The PDK used here is IHP SG13G2 with a modified .lib file: the timing, capacitance and power values were changed, while the .lef, .gds and wire RC files are unchanged. All results below are for the modified .lib, and differ from what the original PDK gives.

## src/rtl/pulse_domain_receiver.sv

```systemverilog
// pulse_domain_receiver
//
// Receive side of a toggle-encoded event crossing. Each level change on the
// asynchronous request toggle reqIn is one event. reqIn is synchronised into
// clock and each event is counted. Events are then replayed as single-cycle
// strobes on pulseOut while honouring downstream backpressure. An acknowledge
// toggle is returned to the sender.
//
// Parameters:
//   SYNC_STAGES    synchroniser depth on reqIn (>= 2)
//   PENDING_WIDTH  width of the pending-event counter
//
// Ports:
//   clock          sole clock
//   reset          asynchronous, active-low reset
//   reqIn          asynchronous request toggle; every level change is an event
//   pulseReady     downstream may accept a pulse this cycle
//   clearOverflow  synchronous clear of overflow
//   pulseOut       registered one-cycle event strobe
//   ackOut         registered acknowledge toggle (last synchronised request)
//   pending        events received but not yet issued
//   overflow       sticky flag: an event was dropped because pending was full
module pulse_domain_receiver #(
   parameter int SYNC_STAGES   = 2,
   parameter int PENDING_WIDTH = 4
) (
   input  logic                     clock,
   input  logic                     reset,
   input  logic                     reqIn,
   input  logic                     pulseReady,
   input  logic                     clearOverflow,
   output logic                     pulseOut,
   output logic                     ackOut,
   output logic [PENDING_WIDTH-1:0] pending,
   output logic                     overflow
);

   localparam logic [PENDING_WIDTH-1:0] PENDING_MAX = '1;
   localparam logic [PENDING_WIDTH-1:0] PENDING_ONE = PENDING_WIDTH'(1);

   logic [SYNC_STAGES-1:0]   sync_reg;
   logic                     sync_last_reg;
   logic                     pulse_reg;
   logic [PENDING_WIDTH-1:0] pending_reg;
   logic [PENDING_WIDTH-1:0] pending_next;
   logic                     overflow_reg;
   logic                     overflow_next;
   logic                     event_hit;
   logic                     fire;
   logic                     overflow_set;

   // Synchroniser chain plus one extra stage. The extra stage is the
   // acknowledge toggle and the reference for edge detection.
   always_ff @(posedge clock or negedge reset) begin
      if (!reset) begin
         sync_reg      <= '0;
         sync_last_reg <= 1'b0;
      end else begin
         sync_reg      <= {sync_reg[SYNC_STAGES-2:0], reqIn};
         sync_last_reg <= sync_reg[SYNC_STAGES-1];
      end
   end

   assign event_hit = sync_reg[SYNC_STAGES-1] ^ sync_last_reg;

   // A pulse may not issue while the previous one is still high.
   // This forces at least one low cycle between strobes.
   assign fire = pulseReady && !pulse_reg && (pending_reg != '0);

   always_comb begin
      pending_next = pending_reg;
      overflow_set = 1'b0;
      if (event_hit && !fire) begin
         if (pending_reg == PENDING_MAX) begin
            overflow_set = 1'b1;
         end else begin
            pending_next = pending_reg + PENDING_ONE;
         end
      end else if (!event_hit && fire) begin
         pending_next = pending_reg - PENDING_ONE;
      end
      // A drop in the same cycle as a clear keeps the flag set.
      // Otherwise the dropped event would go unreported.
      if (overflow_set) begin
         overflow_next = 1'b1;
      end else if (clearOverflow) begin
         overflow_next = 1'b0;
      end else begin
         overflow_next = overflow_reg;
      end
   end

   always_ff @(posedge clock or negedge reset) begin
      if (!reset) begin
         pulse_reg    <= 1'b0;
         pending_reg  <= '0;
         overflow_reg <= 1'b0;
      end else begin
         pulse_reg    <= fire;
         pending_reg  <= pending_next;
         overflow_reg <= overflow_next;
      end
   end

   assign pulseOut = pulse_reg;
   assign ackOut   = sync_last_reg;
   assign pending  = pending_reg;
   assign overflow = overflow_reg;

endmodule

```

## config.mk

```make
export PLATFORM = ihp-sg13g2
export DESIGN_NAME = pulse_domain_receiver
export DESIGN_NICKNAME = d
export VERILOG_FILES = /design/src/rtl/pulse_domain_receiver.sv
export SDC_FILE = /design/constraint.sdc
export NUM_CORES = 1
export LEC_CHECK = 0
export ABC_CLOCK_PERIOD_IN_PS = 1700
export BUFFER_PORTS_ARGS = -buffer_cell sg13g2_buf_2
export CAP_MARGIN = 5
export CORE_AREA = 25 25 88 91
export CTS_BUF_LIST = sg13g2_buf_2 sg13g2_buf_4 sg13g2_buf_8
export DETAILED_ROUTE_END_ITERATION = 10
export DIE_AREA = 0 0 113 116
export HOLD_SLACK_MARGIN = 0.06
export LIB_FILES = /design/modified/sg13g2_stdcell_typ_1p20V_25C.lib
export PLACE_DENSITY = 0.4
export SLEW_MARGIN = 20
export SYNTH_ARGS = -nofsm -noshare
export SYNTH_HDL_FRONTEND = slang
export SYNTH_SLANG_ARGS = --single-unit
```

## constraint.sdc

```tcl
create_clock -name clock -period 1.7 [get_ports clock]
set_input_delay 0.255 -clock clock [delete_from_list [all_inputs] [get_ports clock]]
set_output_delay 0.255 -clock clock [all_outputs]
set_load 0.05 [all_outputs]
```

## ihp-sg13g2_excerpts/config.mk

```make
# Some lines of ihp-sg13g2/config.mk
# The design's config.mk overrides what is set with ?=.
export DONT_USE_CELLS += \
sg13g2_lgcp_1 \
sg13g2_sighold \
sg13g2_slgcp_1 \
sg13g2_dfrbp_2
export IO_PLACER_V ?= Metal2
export IO_PLACER_H ?= Metal3
export MIN_ROUTING_LAYER    ?= Metal2
export MAX_ROUTING_LAYER    ?= Metal5
```

## ihp-sg13g2_excerpts/tech.lef

```lef
# Some lines of ihp-sg13g2/lef/sg13g2_tech.lef
LAYER Metal2
  TYPE ROUTING ;
  DIRECTION VERTICAL ;
  PITCH 0.48 ;
  WIDTH 0.20 ;
END Metal2
LAYER Metal3
  TYPE ROUTING ;
  DIRECTION HORIZONTAL ;
  PITCH 0.42 ;
  WIDTH 0.20 ;
END Metal3
LAYER Metal4
  TYPE ROUTING ;
  DIRECTION VERTICAL ;
  PITCH 0.48 ;
  WIDTH 0.20 ;
END Metal4
LAYER Metal5
  TYPE ROUTING ;
  DIRECTION HORIZONTAL ;
  PITCH 0.42 ;
  WIDTH 0.20 ;
END Metal5
# Some lines of ihp-sg13g2/lef/sg13g2_stdcell.lef
SITE CoreSite
  CLASS CORE ;
  SIZE 0.48 BY 3.78 ;
END CoreSite
```

## ihp-sg13g2_excerpts/setRC.tcl

```tcl
# Some lines of ihp-sg13g2/setRC.tcl
# Resistance in kohm and capacitance in pF, per um of wire. Final timing uses extracted values instead.
set_layer_rc -layer Metal2 -resistance 2.53519E-03 -capacitance 1.69121E-04
set_layer_rc -layer Metal3 -resistance 1.54329E-03 -capacitance 1.82832E-04
set_layer_rc -layer Metal4 -resistance 6.31424E-04 -capacitance 1.66454E-04
set_layer_rc -layer Metal5 -resistance 6.84051E-04 -capacitance 8.57431E-05
set_wire_rc -signal -resistance 2.07259E-03 -capacitance 1.73072E-04
set_wire_rc -clock -resistance 2.48603E-03 -capacitance 1.44812E-04
```

## ihp-sg13g2_excerpts/modified/cells.lib

```liberty
/* modified .lib: these are not the original PDK's values */
/* An excerpt, not the whole library; the values are the modified ones that the flow read. It holds,
   for a selection of cell families, the type with the most total area after synthesis of run 1. It
   also covers part of the worst setup path after layout of run 1. Delay tables are given for some
   arcs of that path, cut to the rows and columns near its slews and loads. Where several tables fit
   an arc's edges, the slowest sets its delay; tables that set no delay on this path are left out.
   The other tables are samples, cut to their first index points. Everything else is left out. */
/* /design/modified/sg13g2_stdcell_typ_1p20V_25C.lib (modified) */
library (sg13g2_stdcell_typ_1p20V_25C) {
  delay_model : table_lookup;
  capacitive_load_unit (1,pf);
  leakage_power_unit : "1pW";
  time_unit : "1ns";
  voltage_unit : "1V";
  nom_voltage : 1.2;
  power_lut_template (POWER_7x7ds1) {
    variable_1 : input_transition_time;
    variable_2 : total_output_net_capacitance;
  }
  lu_table_template (TIMING_DELAY_7x7ds1) {
    variable_1 : input_net_transition;
    variable_2 : total_output_net_capacitance;
  }
  power_lut_template (passive_POWER_7x1ds1) {
    variable_1 : input_transition_time;
  }
  cell (sg13g2_a21oi_1) {
    area : 9.072;
    cell_leakage_power : 153.399;
    pin (Y) {
      direction : "output";
      function : "!((A1*A2)+B1)";
      internal_power () {
        related_pin : "B1";
        rise_power (POWER_7x7ds1) {
          index_1 ("0.0186, 0.0966, 0.174");
          index_2 ("0.001, 0.0234");
          values ( \
            "0.00242526, 0.00290915", \
            "0.00236097, 0.00264001", \
            "0.00252751, 0.00255723" \
          );
        }
      }
    }
    pin (A1) {
      direction : "input";
      capacitance : 0.00250155;
    }
    pin (A2) {
      direction : "input";
      capacitance : 0.00253108;
    }
    pin (B1) {
      direction : "input";
      capacitance : 0.00238898;
    }
  }
  cell (sg13g2_a22oi_1) {
    area : 10.8486;
    pin (Y) {
      direction : "output";
      function : "!((A1*A2)+(B1*B2))";
      timing () {
        related_pin : "A2";
        timing_sense : negative_unate;
        timing_type : combinational;
        when : "(A1 * B1)";
        cell_rise (TIMING_DELAY_7x7ds1) {
          index_1 ("0.0186, 0.0966");
          index_2 ("0.001, 0.0234");
          values ( \
            "0.0503409, 0.157579", \
            "0.0749785, 0.18528" \
          );
        }
      }
    }
    pin (A1) {
      direction : "input";
      capacitance : 0.002576;
    }
    pin (A2) {
      direction : "input";
      capacitance : 0.00256942;
    }
    pin (B1) {
      direction : "input";
      capacitance : 0.00252143;
    }
    pin (B2) {
      direction : "input";
      capacitance : 0.00250277;
    }
  }
  cell (sg13g2_and2_1) {
    area : 9.072;
    pin (X) {
      direction : "output";
      function : "(A*B)";
      timing () {
        related_pin : "B";
        timing_sense : positive_unate;
        timing_type : combinational;
        cell_fall (TIMING_DELAY_7x7ds1) {
          index_1 ("0.0966, 0.174, 0.3294");
          index_2 ("0.001, 0.0234");
          values ( \
            "0.121707, 0.193771", \
            "0.151078, 0.224826", \
            "0.192765, 0.270861" \
          );
        }
      }
    }
    pin (A) {
      direction : "input";
      capacitance : 0.00274596;
    }
    pin (B) {
      direction : "input";
      capacitance : 0.00273901;
    }
  }
  cell (sg13g2_and4_1) {
    area : 14.5152;
    cell_leakage_power : 154.947;
    pin (X) {
      direction : "output";
      function : "(A*B*C*D)";
    }
    pin (A) {
      direction : "input";
      capacitance : 0.00255935;
    }
    pin (B) {
      direction : "input";
      capacitance : 0.00269545;
    }
    pin (C) {
      direction : "input";
      capacitance : 0.00269049;
    }
    pin (D) {
      direction : "input";
      capacitance : 0.00269908;
    }
  }
  cell (sg13g2_dfrbpq_1) {
    area : 48.9888;
    cell_leakage_power : 495.201;
    pin (Q) {
      direction : "output";
      function : "IQ";
      timing () {
        related_pin : "CLK";
        timing_sense : non_unate;
        timing_type : rising_edge;
        cell_rise (TIMING_DELAY_7x7ds1) {
          index_1 ("0.0186, 0.0966");
          index_2 ("0.001, 0.0234");
          values ( \
            "0.143807, 0.203832", \
            "0.178372, 0.238926" \
          );
        }
      }
    }
    pin (CLK) {
      direction : "input";
      capacitance : 0.00218805;
      internal_power () {
        rise_power (passive_POWER_7x1ds1) {
          index_1 ("0.0186, 0.0966");
          values ( \
            "0.0115991, 0.0111935" \
          );
        }
      }
    }
    pin (D) {
      direction : "input";
      capacitance : 0.0011215;
    }
    pin (RESET_B) {
      direction : "input";
      capacitance : 0.00401846;
    }
    ff (IQ,IQN) {
      clear : "RESET_B'";
      clocked_on : "CLK";
      next_state : "D";
    }
  }
  cell (sg13g2_inv_1) {
    area : 5.4432;
    cell_leakage_power : 45.9923;
    pin (Y) {
      direction : "output";
      function : "!(A)";
      timing () {
        related_pin : "A";
        timing_sense : negative_unate;
        timing_type : combinational;
        cell_rise (TIMING_DELAY_7x7ds1) {
          index_1 ("0.0186, 0.0966, 0.174");
          index_2 ("0.001, 0.0234, 0.039");
          values ( \
            "0.0222099, 0.0916887, 0.138388", \
            "0.0430201, 0.137569, 0.186129", \
            "0.053416, 0.173912, 0.228136" \
          );
        }
      }
    }
    pin (A) {
      direction : "input";
      capacitance : 0.00286745;
    }
  }
  cell (sg13g2_nand4_1) {
    area : 10.8864;
    cell_leakage_power : 97.9818;
    pin (Y) {
      direction : "output";
      function : "!(A*B*C*D)";
      timing () {
        related_pin : "D";
        timing_sense : negative_unate;
        timing_type : combinational;
        cell_fall (TIMING_DELAY_7x7ds1) {
          index_1 ("0.0966, 0.174");
          index_2 ("0.0234, 0.039");
          values ( \
            "0.19719, 0.280769", \
            "0.213136, 0.297081" \
          );
        }
      }
    }
    pin (A) {
      direction : "input";
      capacitance : 0.00255522;
    }
    pin (B) {
      direction : "input";
      capacitance : 0.0026792;
    }
    pin (C) {
      direction : "input";
      capacitance : 0.00269587;
    }
    pin (D) {
      direction : "input";
      capacitance : 0.00266941;
    }
  }
  cell (sg13g2_nor3_1) {
    area : 9.072;
    cell_leakage_power : 61.8047;
    pin (Y) {
      direction : "output";
      function : "!(A+B+C)";
      timing () {
        related_pin : "A";
        timing_sense : negative_unate;
        timing_type : combinational;
        cell_rise (TIMING_DELAY_7x7ds1) {
          index_1 ("0.0186, 0.0966, 0.174");
          index_2 ("0.001, 0.0234, 0.039");
          values ( \
            "0.0675546, 0.24253, 0.362685", \
            "0.0900592, 0.266626, 0.387158", \
            "0.103726, 0.285721, 0.406441" \
          );
        }
      }
      internal_power () {
        related_pin : "C";
        rise_power (POWER_7x7ds1) {
          index_1 ("0.0186, 0.0966");
          index_2 ("0.001, 0.0234, 0.039");
          values ( \
            "0.0030713, 0.00340914, 0.00340249", \
            "0.00293173, 0.00318733, 0.00320292" \
          );
        }
      }
    }
    pin (A) {
      direction : "input";
      capacitance : 0.00234856;
    }
    pin (B) {
      direction : "input";
      capacitance : 0.00235736;
    }
    pin (C) {
      direction : "input";
      capacitance : 0.00226103;
    }
  }
  cell (sg13g2_o21ai_1) {
    area : 9.072;
    cell_leakage_power : 96.2464;
    pin (Y) {
      direction : "output";
      function : "!((A1+A2)*B1)";
      timing () {
        related_pin : "A1";
        timing_sense : negative_unate;
        timing_type : combinational;
        cell_rise (TIMING_DELAY_7x7ds1) {
          index_1 ("0.0186, 0.0966, 0.174");
          index_2 ("0.001, 0.0234");
          values ( \
            "0.0782046, 0.261644", \
            "0.111558, 0.299557", \
            "0.133244, 0.332005" \
          );
        }
      }
    }
    pin (A1) {
      direction : "input";
      capacitance : 0.00343898;
    }
    pin (A2) {
      direction : "input";
      capacitance : 0.00340741;
    }
    pin (B1) {
      direction : "input";
      capacitance : 0.00327382;
    }
  }
  cell (sg13g2_or3_1) {
    area : 12.7008;
    cell_leakage_power : 86.5653;
    pin (X) {
      direction : "output";
      function : "(A+B+C)";
      timing () {
        related_pin : "A";
        timing_sense : positive_unate;
        timing_type : combinational;
        cell_rise (TIMING_DELAY_7x7ds1) {
          index_1 ("0.0186, 0.0966");
          index_2 ("0.001, 0.0234, 0.039");
          values ( \
            "0.0574552, 0.117655, 0.156557", \
            "0.0938434, 0.154395, 0.193261" \
          );
        }
      }
    }
    pin (A) {
      direction : "input";
      capacitance : 0.00282771;
    }
    pin (B) {
      direction : "input";
      capacitance : 0.00275512;
    }
    pin (C) {
      direction : "input";
      capacitance : 0.00261936;
    }
  }
  cell (sg13g2_xnor2_1) {
    area : 14.5152;
    cell_leakage_power : 245.406;
    pin (Y) {
      direction : "output";
      function : "!(A^B)";
    }
    pin (A) {
      direction : "input";
      capacitance : 0.00539692;
    }
    pin (B) {
      direction : "input";
      capacitance : 0.00488478;
    }
  }
  cell (sg13g2_xor2_1) {
    area : 14.5152;
    pin (X) {
      direction : "output";
      function : "(A^B)";
      timing () {
        related_pin : "B";
        timing_sense : positive_unate;
        timing_type : combinational;
        when : "!A";
        cell_rise (TIMING_DELAY_7x7ds1) {
          index_1 ("0.0186, 0.0966, 0.174");
          index_2 ("0.001, 0.0234");
          values ( \
            "0.072613, 0.197247", \
            "0.102991, 0.229731", \
            "0.123644, 0.250458" \
          );
        }
      }
    }
    pin (A) {
      direction : "input";
      capacitance : 0.00551546;
    }
    pin (B) {
      direction : "input";
      capacitance : 0.00493019;
    }
  }
}
```

The following results are with the modified .lib, not the original.
* Word-level counts from Yosys, hierarchy flattened
Index checks and enable logic that the tools add are counted.
Cells by class: add/sub/neg operators 2, eq/ne operators 2, muxes and demuxes 7, bitwise gates (word level) 1, reduce and logical (&&, ||, !) cells 11
Operator list (count):
- $mux W4 | 3
- $add A4 B1 Y4 const B | 1
- $eq A4 B4 Y1 const B | 1
- $logic_and A1 B1 Y1 | 4
- $mux W1 | 4
- $reduce_bool A2 Y1 | 2
- $reduce_bool A4 Y1 | 1
- $sub A4 B1 Y4 const B | 1
- $logic_not A1 Y1 | 3
- $ne A2 B2 Y1 const B | 1
- $reduce_and A2 Y1 | 1
- $xor A1 B1 Y1 | 1
Storage, ports and cells: register bits 9, bits of input ports 5, output and inout port bits 7, logic and storage cells 28

* Longest topological paths before layout
Gate-level depths: netlist of run 1.
depth after elaboration 7, depth in mapped cells 4, depth with buffers taken out 4

* Worst setup path before layout of run 1
OpenSTA, ideal clock, no wires.
path type reg-to-reg, start point register sync_last_reg, in the netlist ackOut, end point register pending_reg[2], in the netlist pending[2], data arrival time 0.834 ns, data required time 1.582 ns, setup slack 0.747 ns, cell stages (with the launch flop) 5, period minus slack after synthesis 0.953 ns, cells stage by stage dfrbpq_1 xor2_1 nand4_1 and2_1 a22oi_1
Between the ends: longest elaborated chain between the ends 5
Ends and longest elaborated chain:
- start, declared | RTL line 42 | logic sync_last_reg;
- start signal, assigned | RTL line 60 | sync_last_reg <= sync_reg[SYNC_STAGES-1];
- $xor A1 B1 Y1 (*) | RTL line 64 | assign event_hit = sync_reg[SYNC_STAGES-1] ^ sync_last_reg;
- $logic_not A1 Y1 | RTL line 79 | end else if (!event_hit && fire) begin
- $logic_and A1 B1 Y1 | RTL line 79
- $reduce_bool A2 Y1 (no source line)
- $reduce_and A2 Y1 (no source line)
- end signal, assigned | RTL line 100 | pending_reg <= pending_next;
- end, declared | RTL line 44 | logic [PENDING_WIDTH-1:0] pending_reg;
Every way passes the cells marked *; elsewhere a longest branch is shown, timed or not. A chain may end at the register's enable or synchronous reset.

* Worst setup path in the final report of run 1
Same ends and word-level chain as after synthesis.

* Use of the excerpt's cells after synthesis of run 1
Instances and area:
- dfrbpq_1 | count 9, total area 440.9 sq um
- nor3_1 | count 7, total area 63.5 sq um
- a21oi_1 | count 5, total area 45.4 sq um
- o21ai_1 | count 5, total area 45.4 sq um
- xnor2_1 | count 2, total area 29.0 sq um
- nand4_1 | count 2, total area 21.8 sq um
- inv_1 | count 3, total area 16.3 sq um
- and4_1 | count 1, total area 14.5 sq um
- xor2_1 | count 1, total area 14.5 sq um
- or3_1 | count 1, total area 12.7 sq um
- a22oi_1 | count 1, total area 10.8 sq um
- and2_1 | count 1, total area 9.1 sq um
- types not in the excerpt (6) | count 10, total area 81.6 sq um
- total | count 48, total area 805.6 sq um

* Worst setup path after layout of run 1, arc by arc
Extracted parasitics: loads include the wires, and delays are computed at the effective capacitance, not at the whole load.
Start of the path: path type reg-to-reg, launch clock arrival 0.0952 ns
Arcs:
- dfrbpq_1 | arc CLK to Q, transitions rise to rise, wire delay to the input 0.0000 ns, slew at the input 0.0307 ns, fanout 3, output load 0.0158 pF, arc delay 0.1887 ns
- xor2_1 | arc B to X, transitions rise to rise, wire delay to the input 0.0002 ns, slew at the input 0.0664 ns, fanout 3, output load 0.0115 pF, arc delay 0.1501 ns
- nand4_1 | arc D to Y, transitions rise to fall, wire delay to the input 0.0001 ns, slew at the input 0.1162 ns, fanout 6, output load 0.0262 pF, arc delay 0.2157 ns
- and2_1 | arc B to X, transitions fall to fall, wire delay to the input 0.0005 ns, slew at the input 0.2106 ns, fanout 1, output load 0.0053 pF, arc delay 0.1752 ns
- a22oi_1 | arc A2 to Y, transitions fall to rise, wire delay to the input 0.0001 ns, slew at the input 0.0405 ns, fanout 1, output load 0.0018 pF, arc delay 0.0612 ns
At the end point: data arrival time 0.8870 ns, data required time 1.6876 ns, setup slack 0.8007 ns

The following results are with the modified .lib, not the original.
==> results.toml, run 1 <==
[timing]
hold_viol_final = 0
drv_fanout = 0
worstMarginPinSlew_ns = 0.221
fmax_mhz = 1110
finalClockSkew_ns = 0.00341
finalCritPeriodShare_pct = 52.9
rsz0062_at_grt = "no"
drv_slew = 0
min_period_ns = 0.899
fin_setup_tns_ns = 0
hold_slack_ns = 0.176
relSlewSlack_pct = 91.2
finalSetupViolations = 0

[synthesis]
syn_nets = 53
ys_warn_count = 1
synth_area_per_cell_um2 = 16.8
yosys.cell_types.count = 18
synthesis.area_um2 = 806
ys_ff_latch = 9
synth_seq_area_share_pct = 54.7
synthesis.instances = 48

[routing]
wl_metal2_um = 858
totalWireLength_mm = 1.61
via_per_inst = 5.97
wl_per_cell_um = 24.4
firstDrtPassIters = 4
wl_metal3_um = 736
vias = 394
dr_wl_metal4_um = 13
drc = 0
drtIter0Drc = 34
detail-route-antenna-nets = 0

[global_route]
overflow = 0
grt_pass1_wl_mm = 2.43
grt_max_degree = 9
grt.total_usage_pct = 1.75
grt_antenna_before_repair = 0
grt_pass1_vias = 391

[critical_path]
setup.worst_path.start_class = "flip-flop"
cp_cell_sequence = "xor2_1, nand4_1, and2_1, a22oi_1"
slowest_stage = "nand4_1"
crit_arrival_ns = 0.89
max_stage_delay_ns = 0.22
crit_type = "flip-flop to flip-flop"
cp_top_family = "simple AND/OR/NAND/NOR gates"
critPathMaxFanout = 6
cp.required_ns = 1.69
end_kind = "flip-flop"
cp.buffers_inverters = 0

[power_and_ir_drop]
pwr-share-seq_pct = 55.1
p_switching_uw = 276
powerDensity_nw_per_um2 = 805
power_frac_clock_pct = 9.3
p_comb_share_pct = 35.6
switching_share_pct = 35.8
irDropWorstVdd_mv = 2.75
leakage_nw = 135
p_int_uw = 496

[final_layout]
syn_to_final_growth_pct = 19.1
largest_register_ffs = 4
final_area_um2 = 960
finalNetCount = 72
drive_gt1_share_pct = 21.2
num_antenna_cells = 0
fin_cells = 66

[run]
drv_cap = 0

[floorplanning]
die_h_um = 116
ios = 12
core_area_um2 = 4010
fp.dieW_um = 113
num_rows = 17
die_area_um2 = 13100
taps = 0
start_util_pct = 20.1

[hold_path]
hp-class = "flip-flop to flip-flop"

[placed_design]
place_inst = 62
place_congestion = 0.486
port_buffers = 11
dpl.hpwl_mm = 1.28
post_dp_cell_area_um2 = 927

[clock_network]
postCtsSetupRepairBufs = 0
ctsResizeCount = 0
numCtsBuffers = 3
clockBufferDepth = 2
cts_tree = "built"
root_buffer = "buf_2"
cts_sinks = 9
htreeDepth = 1
clkTransAtPathRegs_ns = 0.03
insertion_delay_ns = 0.10
hold_buffers = 0

[status]
status = "completed"
## metal layers
layer,share of wire (%),global-route usage (%),up-vias
Metal5,0,0,-
Metal4,0.81,0,0
Metal3,46,2.52,4
Metal2,53,4.68,177
Metal1,-,-,213
## cells by family (layout without fill, tap and decap cells)
kind of cell,after synthesis,count (layout),synth area share (%)
compound gates,11,11,12.6
simple gates,22,22,25.2
buf+inv,3,21,2.03
flops,9,9,54.7
xor+xnor,3,3,5.41
## stage by stage
step | worst slack [ns] | power [mW] | utilization (%)
2_1_floorplan | 0.747 | 0.616 | -
3_3_place_gp | 0.823 | 0.709 | 23.1
3_5_place_dp | 0.795 | 0.706 | 23.1
4_1_cts | 0.792 | 0.780 | 23.9
5_1_grt | 0.672 | 0.827 | 23.9
6_report | 0.801 | 0.772 | 23.9
## power groups by stage
stage / logic (mW) / clock network [mW] / registers (mW)
floorplan: 0.0957 / 0 / 0.520
global placement: 0.280 / 0 / 0.429
detailed placement: 0.278 / 0 / 0.428
CTS: 0.279 / 0.0764 / 0.425
global route: 0.308 / 0.0852 / 0.434
finish: 0.275 / 0.0719 / 0.425
## worst paths after layout
check                                      start                endpoint  slack [ns]  cells past startpoint
setup / recovery                ackOut$_DFF_PN0_  pending[2]$_DFFE_PN0P_        0.80                      4
hold / removal             sync_reg[0]$_DFF_PN0_   sync_reg[1]$_DFF_PN0_        0.18                      0
setup reg to reg                ackOut$_DFF_PN0_  pending[2]$_DFFE_PN0P_        0.80                      4
hold reg to reg            sync_reg[0]$_DFF_PN0_   sync_reg[1]$_DFF_PN0_        0.18                      0
max in group asynchronous                  reset   sync_reg[0]$_DFF_PN0_        1.27                      2
min in group asynchronous                  reset      pulseOut$_DFF_PN0_        0.31                      1
## worst reg2reg max path: cells and delay by family, from the launching register on
| kind | cells | stage delay, ns |
|---|---|---|
| flip-flops | 1 | 0.19 |
| XOR/XNOR | 1 | 0.15 |
| AO/OA/AOI/OAI | 1 | 0.06 |
| AND/OR/NAND/NOR | 2 | 0.40 |
## Yosys cell counts
library cell	number	share of area, %
xor2_1	1	1.8
a21oi_1	5	5.6
a22oi_1	1	1.3
nand3_1	1	1.1
inv_1	3	2.0
nor3_1	7	7.9
dfrbpq_1	9	55
and2_1	1	1.1
o21ai_1	5	5.6
or2_1	1	1.1
nand2_1	2	1.8
nand4_1	2	2.7
nand2b_1	2	2.3
xnor2_1	2	3.6
nor2b_1	1	1.1
nor2_1	3	2.7
or3_1	1	1.6
and4_1	1	1.8
## layout make-up
cell class / instances / area, µm²
Clock inverter: 1 / 5.44
Clock buffer: 3 / 27.2
Sequential cell: 9 / 441
Timing Repair Buffer: 14 / 122
Multi-Input combinational cell: 36 / 348
Inverter: 3 / 16.3
Fill cell: 285 / 3050
## cell usage in the layout, fill, tap and decap left out, types with 2 or more instances in the layout
master | Yosys | routed
buf_2 | 0 | 14
dfrbpq_1 | 9 | 9
nor3_1 | 7 | 7
a21oi_1 | 5 | 5
o21ai_1 | 5 | 5
inv_1 | 3 | 4
nor2_1 | 3 | 3
buf_1 | 0 | 3
nand2b_1 | 2 | 2
nand4_1 | 2 | 2
xnor2_1 | 2 | 2
nand2_1 | 2 | 2
(Power assumes the default switching activity.)
==> run 2: changes to the inputs <==
ABC_CLOCK_PERIOD_IN_PS = 800   (was 1700)
PLACE_DENSITY = 0.42   (was 0.4)
clock period = 0.8 ns   (was 1.7 ns; I/O delays follow)
The following results are with the modified .lib, not the original.
==> run 2 against run 1 <==
  * Clock-buffer cell count is the same
  * Non-clock buffer count rose by 6
  * Routed wire length is 6.7% higher
  * Combinational power is 130% higher
  * Largest cell class unchanged
==> results.toml, run 2 (synthesized netlist as in run 1, its figures left out) <==
[status]
status = "completed"

[clock_network]
hold_buffers = 0
cts_tree = "built"
cts_sinks = 9
clockBufferDepth = 2
insertion_delay_ns = 0.10
htreeDepth = 1
root_buffer = "buf_2"
numCtsBuffers = 3
clkTransAtPathRegs_ns = 0.04

[final_layout]
finalNetCount = 78
post-route-util_pct = 25.3
syn_to_final_growth_pct = 25.9
mostFrequentLayoutCells = "buf_2 (15), buf_1 (8), nor3_1 (7)"
largest_register_ffs = 4
drive_gt1_share_pct = 27.8
multiInputGateArea_um2 = 348
final_common_cell = "buf_2"
num_antenna_cells = 0
fill_cells = 290
register_area_um2 = 450

[timing]
drv_fanout = 0
min_period_ns = 0.750
hold_viol_final = 0
layout_setup_ws_ns = 0.0501
drv_slew = 0
finalSetupViolations = 0
finalCritPeriodShare_pct = 93.7
finalClockSkew_ns = 0.00498
worstMarginPinSlew_ns = 0.152
fmax_mhz = 1330
relSlewSlack_pct = 93.9

[global_route]
overflow = 0
grt_pass1_vias = 422
grt.total_usage_pct = 1.97
grt_antenna_before_repair = 0
grt_pass1_wl_mm = 2.73
grt_max_degree = 9

[power_and_ir_drop]
irDropWorstVdd_mv = 11.0
p_switching_uw = 606
power_frac_clock_pct = 9.3
powerDensity_nw_per_um2 = 1670
switching_share_pct = 35.7
p_comb_share_pct = 36.9
pwr-share-seq_pct = 53.8
leakage_nw = 133
total_power_mw = 1.70
p_int_mw = 1.09

[floorplanning]
taps = 0
die_area_um2 = 13100
core_area_um2 = 4010
ios = 12
num_rows = 17
start_util_pct = 20.1
die_h_um = 116
fp.dieW_um = 113

[placed_design]
dpl.hpwl_mm = 1.33
place_congestion = 0.475
port_buffers = 11
place_ws_ns = 0.0504

[critical_path]
cpMostUsedCell = "xnor2_1"
critPathMaxFanout = 3
end_kind = "flip-flop"
cp_cell_sequence = "xnor2_1, buf_1, xnor2_1, nor2_1, o21ai_1"
crit_arrival_ns = 0.73
setup.worst_path.start_class = "flip-flop"
r2r_start = "sync_reg[1]$_DFF_PN0_"
crit_type = "flip-flop to flip-flop"
max_stage_delay_ns = 0.18
crit_start = "sync_reg[1]$_DFF_PN0_"
slowest_stage = "dfrbpq_1"
cp.required_ns = 0.78

[routing]
via_per_inst = 5.94
vias = 428
drc = 0
firstDrtPassIters = 3
detail-route-antenna-nets = 0
drtIter0Drc = 58
totalWireLength_mm = 1.72
wl_per_cell_um = 23.8

[run]
drv_cap = 0

[hold_path]
hp-class = "input pin to flip-flop"
worstHoldStart = "reqIn"
-- run 2: path summary, 6_finish.rpt --
check	to	slack (ns)	depth (start not counted)
worst max-delay path	pending[0]$_DFFE_PN0P_	0.05	5
worst min-delay path	sync_reg[0]$_DFF_PN0_	0.09	1
worst max register to register	pending[0]$_DFFE_PN0P_	0.05	5
worst min register to register	sync_reg[1]$_DFF_PN0_	0.18	0
max in group asynchronous	ackOut$_DFF_PN0_	0.49	2
min in group asynchronous	pending[3]$_DFFE_PN0P_	0.17	1
-- run 2: power groups by stage --
stage | Combinational, mW | Clock [mW] | Sequential [mW]
floorplan | 0.203 | 0 | 1.13
global placement | 0.627 | 0 | 0.923
detailed placement | 0.626 | 0 | 0.920
CTS | 0.632 | 0.163 | 0.912
global route | 0.704 | 0.178 | 0.923
finish | 0.625 | 0.157 | 0.913
-- run 2: timing repair --
item	in CTS	in global routing
gates resized for setup	0	1
setup buffers	0	1
setup endpoints to repair	0	3
-- run 2: per-layer routing --
| layer | routed length [µm] | vias to the layer above | share of wire (%) | track usage [%] |
|---|---|---|---|---|
| Metal3 | 862 | 6 | 50 | 3.33 |
| Metal2 | 835 | 195 | 49 | 4.68 |
| Metal1 | - | 227 | - | - |
| Metal5 | 0 | - | 0 | 0 |
| Metal4 | 16 | 0 | 0.93 | 0 |
-- run 2: area by class of cell --
class                      instances  area share [%]
multi-input combinational         36            34.3
inverter                           3            1.61
clock buffer                       3            2.68
clock inverter                     1           0.537
sequential                         9            44.4
timing repair buffer              20            16.5
-- run 2: metrics by stage --
stage | cells | instance area [µm²] | setup TNS (ns) | hold WS [ns]
after CTS | 71 | 1010 | 0 | 0.0812
final | 72 | 1010 | 0 | 0.0859
after floorplan | 48 | 815 | -0.0794 | 0.150
after global placement | 67 | 973 | 0 | 0.169
after detailed placement | 67 | 973 | 0 | 0.168
after global routing | 72 | 1010 | -0.0110 | 0.0754
-- run 2: critical path: cells and delay by family, from the launching register on --
kind / cells / cell delay [ns]
XOR/XNOR: 2 / 0.23
flip-flops: 1 / 0.18
AO/OA/AOI/OAI: 1 / 0.11
buffers and inverters: 1 / 0.08
AND/OR/NAND/NOR: 1 / 0.04
==> run 3: changes to the inputs <==
ABC_CLOCK_PERIOD_IN_PS = 900   (was 800)
PLACE_DENSITY = 0.4   (was 0.42)
clock period = 0.9 ns   (was 0.8 ns; I/O delays follow)
The following results are with the modified .lib, not the original.
==> run 3 against run 2 <==
  * Largest cell class unchanged
  * Critical endpoint is now pending[2]$_DFFE_PN0P_
  * Largest power group unchanged
  * Die area unchanged
  * Clock skew down 0.0032 ns
  * Global-route usage about the same
  * Non-clock buffer count down 4
  * Flip-flop and latch count unchanged
  * Final cell count down 5.6%
  * Setup slack better by 0.046 ns
  * Clock power down 17%
  * Highest routed layer unchanged
  * Critical path type unchanged
  * Utilization down 0.95 points
  * Register-to-register slack better by 0.05 ns
==> results.toml, run 3 (synthesized netlist as in run 1, its figures left out) <==
[status]
status = "completed"

[placed_design]
place_congestion = 0.481
dpl.hpwl_mm = 1.35
port_buffers = 11
place_ws_ns = 0.111
place_inst = 64

[critical_path]
cp_top_family = "simple AND/OR/NAND/NOR gates"
cp.buffers_inverters = 0
reg2reg_setup_slack_ns = 0.1
critPathMaxFanout = 4
cp.required_ns = 0.88
cp_cell_sequence = "xor2_1, nand4_1, and2_1, a22oi_1"
max_stage_delay_ns = 0.18
rr_endpoint = "pending[2]$_DFFE_PN0P_"
reg2reg_depth = 4
r2r_start = "sync_reg[1]$_DFF_PN0_"
crit_arrival_ns = 0.79
end_kind = "flip-flop"
slowest_stage = "dfrbpq_1"
setup.worst_path.start_class = "flip-flop"
crit_type = "flip-flop to flip-flop"

[timing]
finalCritPeriodShare_pct = 89.3
finalClockSkew_ns = 0.00179
hold_viol_final = 0
drv_slew = 0
rsz0062_at_grt = "no"
relSlewSlack_pct = 91.6
worstMarginPinSlew_ns = 0.210
finalSetupViolations = 0
drv_fanout = 0
fin_setup_tns_ns = 0
layout_setup_ws_ns = 0.0960
fmax_mhz = 1240
min_period_ns = 0.804

[power_and_ir_drop]
p_switching_uw = 521
irDropWorstVdd_mv = 3.92
pwr-share-seq_pct = 54.7
p_comb_share_pct = 36.4
total_power_mw = 1.47
leakage_nw = 133
powerDensity_nw_per_um2 = 1500
switching_share_pct = 35.6
p_int_uw = 945
power_frac_clock_pct = 8.9

[clock_network]
cts_sinks = 9
numCtsBuffers = 3
root_buffer = "buf_2"
cts_tree = "built"
hold_buffers = 0
htreeDepth = 1
ctsResizeCount = 0
postCtsSetupRepairBufs = 0
insertion_delay_ns = 0.10
clkTransAtPathRegs_ns = 0.03
clockBufferDepth = 2

[final_layout]
fill_cells = 294
finalNetCount = 74
mostFrequentLayoutCells = "buf_2 (14), dfrbpq_1 (8), nor3_1 (7)"
register_area_um2 = 443
num_antenna_cells = 0
final_common_cell = "buf_2"
drive_gt1_share_pct = 22.1
largest_register_ffs = 4
multiInputGateArea_um2 = 348
syn_to_final_growth_pct = 21.2
fin_cells = 68
post-route-util_pct = 24.3

[routing]
firstDrtPassIters = 4
vias = 417
wl_per_cell_um = 24.2
detail-route-antenna-nets = 0
via_per_inst = 6.13
drtIter0Drc = 49
totalWireLength_mm = 1.65
drc = 0

[global_route]
grt_antenna_before_repair = 0
top_usage_layer = "Metal2"
gr-usage-metal2_pct = 4.50
grt_pass1_wl_mm = 2.79
grt.total_usage_pct = 2.00
overflow = 0
grt_max_degree = 9
grt_util_metal3_pct = 3.58
grt_use_metal4_pct = 0
grt_pass1_vias = 433

[hold_path]
hold_path_depth = 1
hp-class = "input pin to flip-flop"
holdPathEnd = "sync_reg[0]$_DFF_PN0_"
worstHoldStart = "reqIn"

[floorplanning]
ios = 12
core_area_um2 = 4010
fp.dieW_um = 113
num_rows = 17
die_area_um2 = 13100
die_h_um = 116
start_util_pct = 20.1
taps = 0

[run]
drv_cap = 0
## run 3: how the worst max path moves through the flow
stage / end / slack, ns / depth (start not counted) / from
global placement: pending[2]$_DFFE_PN0P_ / 0.12 / 4 / sync_reg[1]$_DFF_PN0_
detailed placement: pending[2]$_DFFE_PN0P_ / 0.11 / 4 / sync_reg[1]$_DFF_PN0_
CTS: pending[2]$_DFFE_PN0P_ / 0.09 / 4 / sync_reg[1]$_DFF_PN0_
finish: pending[2]$_DFFE_PN0P_ / 0.1 / 4 / sync_reg[1]$_DFF_PN0_
floorplan: pending[2]$_DFFE_PN0P_ / 0.03 / 4 / pulseOut$_DFF_PN0_
global route: pending[2]$_DFFE_PN0P_ / 0.008 / 4 / sync_reg[1]$_DFF_PN0_
## run 3: layer usage
metal	routed length, µm	up-vias	share of wire, %
Metal4	16	0	0.97
Metal1	-	216	-
Metal3	782	6	48
Metal2	847	195	51
Metal5	0	-	0
## run 3: worst register-to-register path, stage by stage (launching register included)
cell	delay, ns
dfrbpq_1	0.18
xor2_1	0.14
nand4_1	0.16
and2_1	0.15
a22oi_1	0.06
## run 3: power groups by stage
stage,clock network [mW],logic (mW),registers [mW]
global route,0.158,0.601,0.817
finish,0.131,0.533,0.802
global placement,0,0.550,0.812
detailed placement,0,0.543,0.807
floorplan,0,0.181,0.984
CTS,0.139,0.545,0.801
## run 3: through the flow
step | hold slack [ns] | area, µm²
2_1_floorplan | 0.165 | 807
3_3_place_gp | 0.170 | 943
3_5_place_dp | 0.168 | 943
4_1_cts | 0.0964 | 976
5_1_grt | 0.0842 | 976
6_report | 0.101 | 976
## run 3: layout make-up
type	count	area share, %
timing repair buffer	16	13.9
sequential	9	45.4
clock buffer	3	2.79
inverter	3	1.67
clock inverter	1	0.558
multi-input combinational	36	35.7
